### src/rtl/lvds_rx_deframer.sv
// Three-lane serial deframer: hunts for sync-code word alignment, locks after repeated matches,
// and decodes SOF / line header / pixel / end-of-line / end-of-frame events from the word stream.
module lvds_rx_deframer #(
   parameter int unsigned LOCK_WORDS  = 4,  // must be >= 1
   parameter int unsigned UNLOCK_ERRS = 3   // must be >= 1
) (
   input  logic        lvds_clk,
   input  logic        rst,
   input  logic        data1_in,
   input  logic        data2_in,
   input  logic        sync_in,
   output logic        locked,
   output logic [13:0] pix_data,
   output logic        pix_valid,
   output logic        sof,
   output logic        sol,
   output logic        eol,
   output logic        eof,
   output logic [13:0] frame_num,
   output logic [13:0] line_num,
   output logic [15:0] code_err_cnt
);

   localparam logic [6:0] CodeSof   = 7'b1110100;
   localparam logic [6:0] CodeData  = 7'b1100100;
   localparam logic [6:0] CodeIdle  = 7'b1100000;
   localparam logic [6:0] CodeBlank = 7'b0000000;

   localparam int unsigned MatchW = $clog2(LOCK_WORDS + 1);
   localparam int unsigned ErrW   = $clog2(UNLOCK_ERRS + 1);
   localparam logic [MatchW-1:0] LockMax   = MatchW'(LOCK_WORDS);
   localparam logic [ErrW-1:0]   UnlockMax = ErrW'(UNLOCK_ERRS);

   typedef enum logic [1:0] {StHunt, StCheck, StLock} state_e;

   state_e            state_q;
   logic [6:0]        sync_sr_q, d1_sr_q, d2_sr_q;
   logic [2:0]        phase_q;
   logic [MatchW-1:0] match_cnt_q;
   logic [ErrW-1:0]   err_run_q;
   logic [15:0]       err_cnt_q;
   logic [6:0]        dly_code_q;
   logic [13:0]       dly_data_q;
   logic              prev_data_q;
   logic [13:0]       pix_data_q, frame_q, line_q;

   logic              boundary, code_valid, code_align;
   logic              align_hit, check_hit, enter_lock, unlock;
   logic [MatchW-1:0] match_next;
   logic [ErrW-1:0]   err_next;
   logic [13:0]       word_data;

   always_comb begin
      boundary   = (phase_q == 3'd0);
      code_align = (sync_sr_q == CodeSof) || (sync_sr_q == CodeData) || (sync_sr_q == CodeIdle);
      code_valid = code_align || (sync_sr_q == CodeBlank);
      word_data  = {d2_sr_q, d1_sr_q};
      align_hit  = (state_q == StHunt) && code_align;
      check_hit  = (state_q == StCheck) && boundary && code_valid;
      match_next = align_hit ? MatchW'(1) : match_cnt_q + MatchW'(1);
      enter_lock = (align_hit || check_hit) && (match_next >= LockMax);
      err_next   = err_run_q + ErrW'(1);
      unlock     = (state_q == StLock) && boundary && !code_valid && (err_next >= UnlockMax);
   end

   always_ff @(posedge lvds_clk) begin
      if (rst) begin
         state_q     <= StHunt;
         sync_sr_q   <= '0;
         d1_sr_q     <= '0;
         d2_sr_q     <= '0;
         phase_q     <= '0;
         match_cnt_q <= '0;
         err_run_q   <= '0;
         err_cnt_q   <= '0;
         dly_code_q  <= '0;
         dly_data_q  <= '0;
         prev_data_q <= 1'b0;
         pix_data_q  <= '0;
         frame_q     <= '0;
         line_q      <= '0;
         locked      <= 1'b0;
         pix_valid   <= 1'b0;
         sof         <= 1'b0;
         sol         <= 1'b0;
         eol         <= 1'b0;
         eof         <= 1'b0;
      end else begin
         sync_sr_q <= {sync_sr_q[5:0], sync_in};
         d1_sr_q   <= {d1_sr_q[5:0], data1_in};
         d2_sr_q   <= {d2_sr_q[5:0], data2_in};
         phase_q   <= (phase_q == 3'd6) ? 3'd0 : phase_q + 3'd1;
         pix_valid <= 1'b0;
         sof       <= 1'b0;
         sol       <= 1'b0;
         eol       <= 1'b0;
         eof       <= 1'b0;

         unique case (state_q)
            StHunt: begin
               if (align_hit) begin
                  // This cycle is a boundary, so the next one falls 7 cycles later at phase 0.
                  phase_q     <= 3'd1;
                  match_cnt_q <= match_next;
                  state_q     <= StCheck;
               end
            end
            StCheck: begin
               if (boundary) begin
                  if (!code_valid) begin
                     state_q <= StHunt;
                  end else begin
                     match_cnt_q <= match_next;
                  end
               end
            end
            StLock: begin
               if (boundary) begin
                  if (!code_valid) begin
                     if (err_cnt_q != 16'hFFFF) err_cnt_q <= err_cnt_q + 16'd1;
                     err_run_q <= err_next;
                  end else begin
                     err_run_q <= '0;
                  end
                  if (unlock) begin
                     state_q <= StHunt;
                     locked  <= 1'b0;
                  end else begin
                     // Emit the delayed word now that its successor's code is known.
                     if (dly_code_q == CodeSof) begin
                        sof     <= 1'b1;
                        frame_q <= dly_data_q;
                     end else if (dly_code_q == CodeData) begin
                        if (!prev_data_q) begin
                           sol    <= 1'b1;
                           line_q <= dly_data_q;
                        end else begin
                           pix_valid  <= 1'b1;
                           pix_data_q <= dly_data_q;
                           eol        <= (sync_sr_q != CodeData);
                           eof        <= (sync_sr_q == CodeBlank);
                        end
                     end
                     prev_data_q <= (dly_code_q == CodeData);
                     dly_code_q  <= sync_sr_q;
                     dly_data_q  <= word_data;
                  end
               end
            end
            default: state_q <= StHunt;
         endcase

         // The word that completes the lock seeds the delay stage; it never counts as in-line.
         if (enter_lock) begin
            state_q     <= StLock;
            locked      <= 1'b1;
            err_run_q   <= '0;
            dly_code_q  <= sync_sr_q;
            dly_data_q  <= word_data;
            prev_data_q <= 1'b0;
         end
      end
   end

   // Status values persist internally across relock but read as zero while unlocked.
   assign pix_data     = locked ? pix_data_q : '0;
   assign frame_num    = locked ? frame_q    : '0;
   assign line_num     = locked ? line_q     : '0;
   assign code_err_cnt = locked ? err_cnt_q  : '0;

endmodule

### config.mk
export PLATFORM = ihp-sg13g2
export DESIGN_NAME = lvds_rx_deframer
export DESIGN_NICKNAME = d
export VERILOG_FILES = /design/src/rtl/lvds_rx_deframer.sv
export SDC_FILE = /design/constraint.sdc
export NUM_CORES = 1
export LEC_CHECK = 0
export ABC_AREA = 1
export ABC_CLOCK_PERIOD_IN_PS = 3500
export BUFFER_PORTS_ARGS = -buffer_cell sg13g2_buf_2
export CAP_MARGIN = 0
export CORE_MARGIN = 17
export CORE_UTILIZATION = 60
export DETAILED_ROUTE_END_ITERATION = 7
export HOLD_SLACK_MARGIN = 0.15
export PLACE_DENSITY = 0.85
export RECOVER_POWER = 25
export SLEW_MARGIN = 20
export SYNTH_ARGS = -nofsm -noshare
export SYNTH_HDL_FRONTEND = slang
export SYNTH_SLANG_ARGS = --single-unit
### constraint.sdc
create_clock -name lvds_clk -period 3.5 [get_ports lvds_clk]
set_input_delay 0.525 -clock lvds_clk [delete_from_list [all_inputs] [get_ports lvds_clk]]
set_output_delay 0.525 -clock lvds_clk [all_outputs]
set_load 0.01 [all_outputs]
==> impl_metrics.tcl, run 1 <==
set metrics [dict create \
    htree_num_levels 5 \
    routabilityCongestion 0.4669 \
    grt_overflow 0 \
    root_buffer "buf_4" \
    grt_pass1_vias 4621 \
    yosysTopAreaCell "dfrbpq_1" \
    max-slew-margin-rel 0.8687 \
    setup_viol 0 \
    synthMuxAreaShare 0 \
    grt_use_total 0.09313 \
    layout_setup_ws_ps 1246 \
    ios 69 \
    cts_resized 0 \
    yosys.cell_types.count 27 \
    synth_area_sq_um 9948 \
    avgViaCountPerCell 5.113 \
    ys_seq_area_frac 0.5761 \
    yosys.area_share.simple 0.1525 \
    drive_gt1_frac 0.1356 \
    placementRows 33 \
    insertion_delay_ps 420 \
    clock_sinks 117 \
    layout_common_cells "inv_1, dfrbpq_1, tiehi, nand2_1, a21oi_1" \
    port_buffers 68 \
    yosysWarnings 1 \
    wl_metal4_um 503 \
    p_switching_uw 444.8 \
    wl_metal3_um 7120 \
    path_delay_family "simple AND/OR/NAND/NOR gates" \
    synth_area_leaders "dfrbpq_1, inv_1, a21oi_1, nand2_1, o21ai_1" \
    path_buf_inv 4 \
    worstReg2RegStart "sync_sr_q[0]$_SDFF_PP0_" \
    final_common_cell "inv_1" \
    drv_fanout 1 \
    critPathKind "reg2reg" \
    nets 896 \
    place.detailed.hpwl_um 12780 \
    clkTransAtPathRegs_ps 40 \
    fp.dieH_um 162.8 \
    rsz0062_at_grt "no" \
    critPathLaunch "sync_sr_q[0]$_SDFF_PP0_" \
    synth_comb_area_leader "simple AND/OR/NAND/NOR gates" \
    hold_class "in2reg" \
    vias 4602 \
    p_sw_frac 0.1503 \
    num_tap_cells 0 \
    die_x_um 162.8 \
    cts_setup_buffers 0 \
    grt_pass1_wl_um 28640 \
    preCtsSetupSlack_ps 1487 \
    clockPowerShare 0.368 \
    antenna_found_initial 0 \
    drtIter0Drc 281 \
    critPathMaxStageDelay_ps 210 \
    num_antenna_cells 0 \
    cts_tree "done" \
    postSynthCellCount 649 \
    p_leak_nw 302.5 \
    power_frac_comb 0.018 \
    p_int_mw 2.513 \
    ys_seq_elements 117 \
    synth_compound_area_frac 0.1426 \
    synthXorXnorAreaFrac 0.01167 \
    failed_checks "fanout limit" \
    totalPowerFinal_mw 2.958 \
    detail_route.first_pass.iterations 4 \
    peakVddDrop_uv 4032 \
    worst_slew_pin_slew_ps 329.3 \
    start_util 0.6223 \
    fin_tns_setup_ps 0 \
    hold_violations 0 \
    drt-total-wl_um 17310 \
    cp_slowest_cell "nand2_1" \
    syn2layout_area_growth_pct 23.13 \
    slew_violations 0 \
    cp_data_arrival_time_ps 2550 \
    fin_crit_ps 2254 \
    core_sq_um 15990 \
    detail_route.drc_violations 0 \
    cellPowerDensity_nw_per_um2 241.5 \
    synth_area_per_cell_sq_um 15.33 \
    path_cells "nor3_1, nand3_1, a21oi_1, inv_1, nand2_1, nand3_1, nor2_1, nand2_1, nand2_1, buf_1, buf_1, buf_1, o21ai_1, a21oi_1" \
    finClkSkew_ps 8.397 \
    wire_per_inst_um 19.23 \
    cp_data_required_time_ps 3790 \
    detail-route-antenna-nets 0 \
    power_frac_seq 0.615 \
    cp-start-kind "flip-flop" \
    status "complete, but fails checks" \
    min_from "data2_in" \
    maxCapViolCount 0 \
    synth_top_area_share 0.5761 \
    worst_setup_path_end_kind "flip-flop" \
    clock_path_buffers 3 \
    die-area_sq_um 26490 \
    postCtsHoldBufs 0 \
    path_max_fanout 8 \
    max_freq_mhz 443.7 \
    metal2_length_um 9686 \
    numCtsBuffers 49 \
    period_share 0.6439 \
    grt_max_degree 17 \
]
==> Yosys cell counts, drive strengths merged <==
master and number:
a21oi 88, buf 38, dfrbpq 117, inv 145
nand2 98, nand2b 1, nand3 19, nand3b 2
nand4 1, nor2 40, nor2b 8, nor3 15
nor4 1, o21ai 66, or2 1, tiehi 1
xnor2 7, xor2 1
==> layout make-up <==
type,instances,area [sq um]
Clock inverter,11,59.88
Fill cell,681,3738
Tie cell,117,849.1
Multi-Input combinational cell,348,3037
Inverter,145,791.1
Timing Repair Buffer,113,923.5
Clock buffer,49,856.4
Sequential cell,117,5732
==> logic make-up after synthesis <==
kind of cell / count (synthesis)
AOI/OAI and AO/OA: 154
xor gates and xnor gates: 8
buffers and inverters: 183
DFF: 117
other: 1
and+or+nand+nor: 186
==> metrics by stage <==
step	util	instance area [sq um]	hold WS, ps	instances
after floorplan	-	10790	248.8	765
after global placement	0.7110	11370	257.2	840
after detailed placement	0.7110	11370	258.6	840
after CTS	0.7684	12280	236.9	900
after global routing	0.7662	12250	221.6	900
final	0.7662	12250	254.5	900
==> metal layers <==
layer / vias to the layer above / track usage / part of all wire
Metal5: - / 0 / 0
Metal3: 89 / 0.1333 / 0.41
Metal2: 2039 / 0.2517 / 0.56
Metal4: 0 / 0.001557 / 0.029
Metal1: 2474 / - / -
==> path summary, 6_finish.rpt <==
| path | slack (ps) | end | depth (start not counted) |
|---|---|---|---|
| setup reg to reg | 1250 | dly_data_q[8]$_SDFFE_PP0P_ | 14 |
| hold reg to reg | 270 | d2_sr_q[1]$_SDFF_PP0_ | 2 |
| setup / recovery | 1250 | dly_data_q[8]$_SDFFE_PP0P_ | 14 |
| hold / removal | 250 | d2_sr_q[0]$_SDFF_PP0_ | 2 |
==> sequential cells by signal, indices dropped and copies added, names as in the netlist, 3 cells and up <==
name,flops
d1_sr_q,7
d2_sr_q,7
dly_code_q,7
dly_data_q,14
err_cnt_q,16
frame_q,14
line_q,14
match_cnt_q,3
phase_q,3
pix_data_q,14
sync_sr_q,7
==> power by group through the flow <==
stage               sequential [mW]  combinational (mW)  clock (mW)
finish                         1.82              0.0528        1.09
global route                   1.82              0.0608        1.17
floorplan                      1.84              0.0393           0
detailed placement             1.84              0.0489           0
CTS                            1.82              0.0496        1.09
global placement               1.84              0.0474           0
Note: power is estimated with default switching activity, not from simulation.
==> inputs of run 2 (changes only) <==
--- a/config.mk
+++ b/config.mk
@@ -6,14 +6,14 @@
 export NUM_CORES = 1
 export LEC_CHECK = 0
 export ABC_AREA = 1
-export ABC_CLOCK_PERIOD_IN_PS = 3500
+export ABC_CLOCK_PERIOD_IN_PS = 1900
 export BUFFER_PORTS_ARGS = -buffer_cell sg13g2_buf_2
 export CAP_MARGIN = 0
 export CORE_MARGIN = 17
-export CORE_UTILIZATION = 60
+export CORE_UTILIZATION = 52
 export DETAILED_ROUTE_END_ITERATION = 7
 export HOLD_SLACK_MARGIN = 0.15
-export PLACE_DENSITY = 0.85
+export PLACE_DENSITY = 0.78
 export RECOVER_POWER = 25
 export SLEW_MARGIN = 20
 export SYNTH_ARGS = -nofsm -noshare
==> constraint.sdc (replaced) <==
create_clock -name lvds_clk -period 1.9 [get_ports lvds_clk]
set_input_delay 0.285 -clock lvds_clk [delete_from_list [all_inputs] [get_ports lvds_clk]]
set_output_delay 0.285 -clock lvds_clk [all_outputs]
set_load 0.01 [all_outputs]
==> impl_metrics.tcl, run 2 (synthesized netlist as in run 1, its figures left out) <==
set metrics [dict create \
    fin_cells 918 \
    fp.dieH_um 172.3 \
    regMostFlops "err_cnt_q" \
    num_tap_cells 0 \
    placementRows 36 \
    die-area_sq_um 29690 \
    maxCapViolCount 0 \
    hold_ws_ps 271.5 \
    cts_tree "done" \
    hold_violations 0 \
    reg2reg_to "err_cnt_q[4]$_SDFFE_PP0P_" \
    grt_pass1_wl_um 28390 \
    cp_data_arrival_time_ps 2080 \
    grt_use_total 0.08201 \
    placed_cell_area_sq_um 11450 \
    ff2ff_setup_slack_ps 110 \
    preCtsSetupSlack_ps 164.2 \
    p_leak_nw 456.4 \
    cp-start-kind "flip-flop" \
    layout_common_cells "inv_1, tiehi, dfrbpq_1, nand2_1, a21oi_1" \
    finClkSkew_ps 7.100 \
    period_share 0.9403 \
    antenna_found_initial 0 \
    min_delay_path_depth 2 \
    reg2regPathDepth 12 \
    hold_class "reg2reg" \
    max-slew-margin-rel 0.8949 \
    detail_route.first_pass.iterations 4 \
    avgViaCountPerCell 5.083 \
    num_antenna_cells 0 \
    wire_per_inst_um 18.75 \
    syn2layout_area_growth_pct 25.46 \
    clock_sinks 117 \
    worst_setup_path_end_kind "flip-flop" \
    vias 4666 \
    design_area_sq_um 12480 \
    drv_fanout 1 \
    setup_viol 0 \
    insertion_delay_ps 420 \
    start_util 0.5307 \
    peakVddDrop_uv 6003 \
    detail-route-antenna-nets 0 \
    max_freq_mhz 559.8 \
    fin_tns_setup_ps 0 \
    holdPathEnd "d2_sr_q[4]$_SDFF_PP0_" \
    min_from "d2_sr_q[3]$_SDFF_PP0_" \
    path_max_fanout 6 \
    worstReg2RegStart "err_cnt_q[1]$_SDFFE_PP0P_" \
    totalPowerFinal_mw 5.446 \
    layout_setup_ws_ps 113.5 \
    place.detailed.hpwl_um 12910 \
    nets 914 \
    port_buffers 68 \
    drive_gt1_frac 0.1460 \
    htree_num_levels 5 \
    slew_violations 0 \
    grt_max_degree 17 \
    status "complete, but fails checks" \
    ios 69 \
    clkTransAtPathRegs_ps 30 \
    cellPowerDensity_nw_per_um2 436.3 \
    dp_cells 846 \
    final_common_cell "inv_1" \
    core_sq_um 18750 \
    grt_pass1_vias 4697 \
    routabilityCongestion 0.4565 \
    clock_path_buffers 3 \
    critPathKind "reg2reg" \
    numCtsBuffers 49 \
    worst_slew_pin_slew_ps 263.4 \
    failed_checks "fanout limit" \
    drt-total-wl_um 17210 \
    detail_route.drc_violations 0 \
    largest_reg_flops 16 \
    utilization 0.6658 \
    die_x_um 172.3 \
    drtIter0Drc 207 \
    cp_data_required_time_ps 2200 \
    grt_overflow 0 \
    root_buffer "buf_4" \
    fin_crit_ps 1787 \
]
[run 2: critical path, stage by stage, from the launching register on]
cell and delay [ps]:
dfrbpq_1 230, nand2_2 100, nor3_2 130, nand4_1 240, nor3_2 150, nand3_1 160, nor3_2 130, nand3_1 120
buf_2 120, buf_1 120, nand3_1 70, nand2_1 50, nor2_1 60
[run 2: layer usage]
metal / wire length [um] / GRT usage / up-vias
Metal1: - / - / 2511
Metal2: 9576 / 0.2221 / 2031
Metal3: 6965 / 0.1158 / 121
Metal4: 633 / 0.002772 / 3
Metal5: 34 / 0 / -
[run 2: area by class of cell]
cell class / instances / area (sq um)
fill: 925 / 6265
sequential: 117 / 5734
multi-input combinational: 348 / 3052
timing repair buffer: 131 / 1139
clock buffer: 49 / 856.4
tie: 117 / 849.1
inverter: 145 / 791.1
clock inverter: 11 / 59.88
[run 2: what timing repair did]
action | in CTS | in global routing
setup buffers | 0 | 7
hold buffers | 5 | 0
hold endpoints to repair | 4 | 0
resized for setup | 0 | 1
endpoints found under the setup margin | 0 | 5
[run 2: power by group]
part | switching (mW) | total (mW) | internal [mW]
Combinational | 0.0756 | 0.103 | 0.0271
Clock | 0.729 | 1.99 | 1.26
Sequential | 0.00460 | 3.35 | 3.35
[run 2: worst max-delay path by stage]
stage                                   start                        end  slack, ps  cells past startpoint
finish              err_cnt_q[1]$_SDFFE_PP0P_  err_cnt_q[4]$_SDFFE_PP0P_        110                     12
global route        err_cnt_q[1]$_SDFFE_PP0P_  err_cnt_q[4]$_SDFFE_PP0P_        -50                     12
CTS                 err_cnt_q[0]$_SDFFE_PP0P_  err_cnt_q[4]$_SDFFE_PP0P_        110                     12
detailed placement  err_cnt_q[0]$_SDFFE_PP0P_  err_cnt_q[4]$_SDFFE_PP0P_        160                     12
global placement    err_cnt_q[0]$_SDFFE_PP0P_  err_cnt_q[4]$_SDFFE_PP0P_        270                     12
floorplan           err_cnt_q[0]$_SDFFE_PP0P_  err_cnt_q[9]$_SDFFE_PP0P_        450                     12
==> inputs of run 3 (changes only) <==
--- a/config.mk
+++ b/config.mk
@@ -5,7 +5,6 @@
 export SDC_FILE = /design/constraint.sdc
 export NUM_CORES = 1
 export LEC_CHECK = 0
-export ABC_AREA = 1
 export ABC_CLOCK_PERIOD_IN_PS = 1900
 export BUFFER_PORTS_ARGS = -buffer_cell sg13g2_buf_2
 export CAP_MARGIN = 0
@@ -13,7 +12,7 @@
 export CORE_UTILIZATION = 52
 export DETAILED_ROUTE_END_ITERATION = 7
 export HOLD_SLACK_MARGIN = 0.15
-export PLACE_DENSITY = 0.78
+export PLACE_DENSITY = 0.77
 export RECOVER_POWER = 25
 export SLEW_MARGIN = 20
 export SYNTH_ARGS = -nofsm -noshare
==> impl_metrics.tcl, run 3 <==
set metrics [dict create \
    status "complete, but fails checks" \
    failed_checks "fanout limit" \
    grt_overflow 0 \
    p_switching_mw 1.046 \
    setup_viol 0 \
    p_leak_nw 459.0 \
    largest_reg_flops 16 \
    p_int_mw 5.889 \
    worst_slew_pin_slew_ps 481.9 \
    num_antenna_cells 0 \
    nets 766 \
    start_util 0.5390 \
    finClkSkew_ps 7.937 \
    detail_route.first_pass.iterations 4 \
    drive_gt1_frac 0.1506 \
    clockPowerShare 0.502 \
    min_from "rst" \
    fin_crit_ps 1665 \
    ys_seq_elements 117 \
    ff2ff_setup_slack_ps 240 \
    path_max_fanout 8 \
    fin_tns_setup_ps 0 \
    worst_setup_path_end_kind "flip-flop" \
    vias 4022 \
    placementRows 36 \
    wire_per_inst_um 22.43 \
    clock_sinks 117 \
    period_share 0.8762 \
    utilization 0.6907 \
    cellPowerDensity_nw_per_um2 528.3 \
    grt_max_degree 17 \
    fp.dieH_um 174.4 \
    synthTopCellsByCount "dfrbpq_1, nor2b_1, mux2_1, and2_1, buf_1" \
    ys_seq_area_frac 0.5594 \
    routabilityCongestion 0.4648 \
    yosysMostFrequentCell "dfrbpq_1" \
    grt_pass1_vias 4222 \
    yosysTopAreaCell "dfrbpq_1" \
    cts_resized 0 \
    grt_use_total 0.08032 \
    synth_area_per_cell_sq_um 19.67 \
    maxCapViolCount 0 \
    layout_common_cells "dfrbpq_1, tiehi, nor2b_1, mux2_1, and2_1" \
    layout_setup_ws_ps 235.1 \
    clock_path_buffers 3 \
    cp-start-kind "flip-flop" \
    synth_area_sq_um 10250 \
    critPathKind "reg2reg" \
    drv_fanout 1 \
    hold_ws_ps 259.2 \
    hold_class "in2reg" \
    num_tap_cells 0 \
    insertion_delay_ps 370 \
    antenna_found_initial 0 \
    power_frac_comb 0.014 \
    cp_data_arrival_time_ps 1910 \
    cts_setup_buffers 0 \
    reg2reg_to "line_q[5]$_SDFFE_PP0P_" \
    yosys.cell_types.count 37 \
    htree_num_levels 5 \
    power_frac_seq 0.484 \
    ios 69 \
    preCtsSetupSlack_ps 254.6 \
    hold_violations 0 \
    numCtsBuffers 49 \
    detail_route.drc_violations 0 \
    rsz0062_at_grt "no" \
    cp_data_required_time_ps 2150 \
    syn2layout_area_growth_pct 28.14 \
    postSynthCellCount 521 \
    drt-total-wl_um 17270 \
    place.detailed.hpwl_um 12900 \
    die-area_sq_um 30400 \
    reg2regPathDepth 6 \
    regMostFlops "err_cnt_q" \
    synth_area_leaders "dfrbpq_1, mux2_1, nor2b_1, and2_1, buf_1" \
    root_buffer "buf_8" \
    synth_top_area_share 0.5594 \
    min_delay_path_depth 3 \
    max-slew-margin-rel 0.8078 \
    port_buffers 68 \
    slew_violations 0 \
    worstReg2RegStart "sync_sr_q[2]$_SDFF_PP0_" \
    drtIter0Drc 212 \
    yosysWarnings 1 \
    grt_pass1_wl_um 28090 \
    synth_ff_type "dfrbpq_1" \
    clkTransAtPathRegs_ps 20 \
    holdPathEnd "d1_sr_q[6]$_SDFF_PP0_" \
    detail-route-antenna-nets 0 \
    p_sw_frac 0.1509 \
    avgViaCountPerCell 5.223 \
    core_sq_um 19010 \
    peakVddDrop_uv 8683 \
    cts_tree "done" \
    max_freq_mhz 600.7 \
    die_x_um 174.4 \
]
-- run 3: cell count changes in the layout (fill, tap and decap cells not counted), sizes merged, moves of 9 or more --
cell and delta:
inv -135, nand2 -85, nor2b +85, mux2 +69, a21oi -68, and2 +64, o21ai -61, nor2 -23
buf -18, a21o +9, nand3 -9
-- run 3: what timing repair did --
action | CTS | global route
hold endpoints to repair | 3 | 0
hold buffers | 3 | 0
setup endpoints to repair | 0 | 0
-- run 3: layout make-up --
type / count / area (sq um)
Tie cell: 117 / 849.1
Clock buffer: 49 / 1504
Inverter: 10 / 54.43
Fill cell: 875 / 5879
Clock inverter: 11 / 59.88
Timing Repair Buffer: 111 / 945.3
Sequential cell: 117 / 5732
Multi-Input combinational cell: 355 / 3984
-- run 3: metrics by stage --
step / instance area (sq um) / instances / total power [mW]
global placement: 11550 / 707 / 3.469
finish: 13130 / 770 / 6.936
CTS: 13160 / 770 / 6.948
detailed placement: 11550 / 707 / 3.473
global route: 13130 / 770 / 7.100
floorplan: 11090 / 637 / 3.453
-- run 3: metal layers --
metal   track usage  wire (um)
Metal2       0.2078       9563
Metal3       0.1230       7503
Metal4    0.0005933        198
Metal5            0          2
-- run 3: how the worst max path moves through the flow --
| stage | startpoint | slack (ps) | to |
|---|---|---|---|
| 6_report | sync_sr_q[2]$_SDFF_PP0_ | 240 | line_q[5]$_SDFFE_PP0P_ |
| 5_1_grt | sync_sr_q[2]$_SDFF_PP0_ | 110 | line_q[13]$_SDFFE_PP0P_ |
| 4_1_cts | sync_sr_q[2]$_SDFF_PP0_ | 240 | line_q[5]$_SDFFE_PP0P_ |
| 3_5_place_dp | sync_sr_q[2]$_SDFF_PP0_ | 250 | line_q[5]$_SDFFE_PP0P_ |
| 3_3_place_gp | sync_sr_q[2]$_SDFF_PP0_ | 330 | frame_q[8]$_SDFFE_PP0P_ |
| 2_1_floorplan | phase_q[1]$_SDFF_PP0_ | 630 | dly_data_q[10]$_SDFFE_PP0P_ |
-- run 3: worst max-delay path, stage by stage (launching register included) --
cell,delay (ps)
dfrbpq_1,200
nor4_2,210
a21o_1,210
a21o_2,170
nand4_1,330
buf_1,250
mux2_1,170
-- run 3: logic make-up after synthesis --
| family | after synthesis | synth area share |
|---|---|---|
| other | 1 | 0.0007083 |
| and+or+nand+nor | 244 | 0.2212 |
| buffers and inverters | 48 | 0.05012 |
| muxes | 69 | 0.1227 |
| xor gates and xnor gates | 5 | 0.007083 |
| AOI/OAI and AO/OA | 37 | 0.03878 |
| DFF | 117 | 0.5594 |
-- run 3: power by group through the flow --
stage | clock [mW] | combinational, mW | sequential (mW)
floorplan | 0 | 0.0698 | 3.38
global placement | 0 | 0.0850 | 3.38
detailed placement | 0 | 0.0878 | 3.38
CTS | 3.50 | 0.0921 | 3.36
global route | 3.63 | 0.110 | 3.36
finish | 3.48 | 0.0955 | 3.36
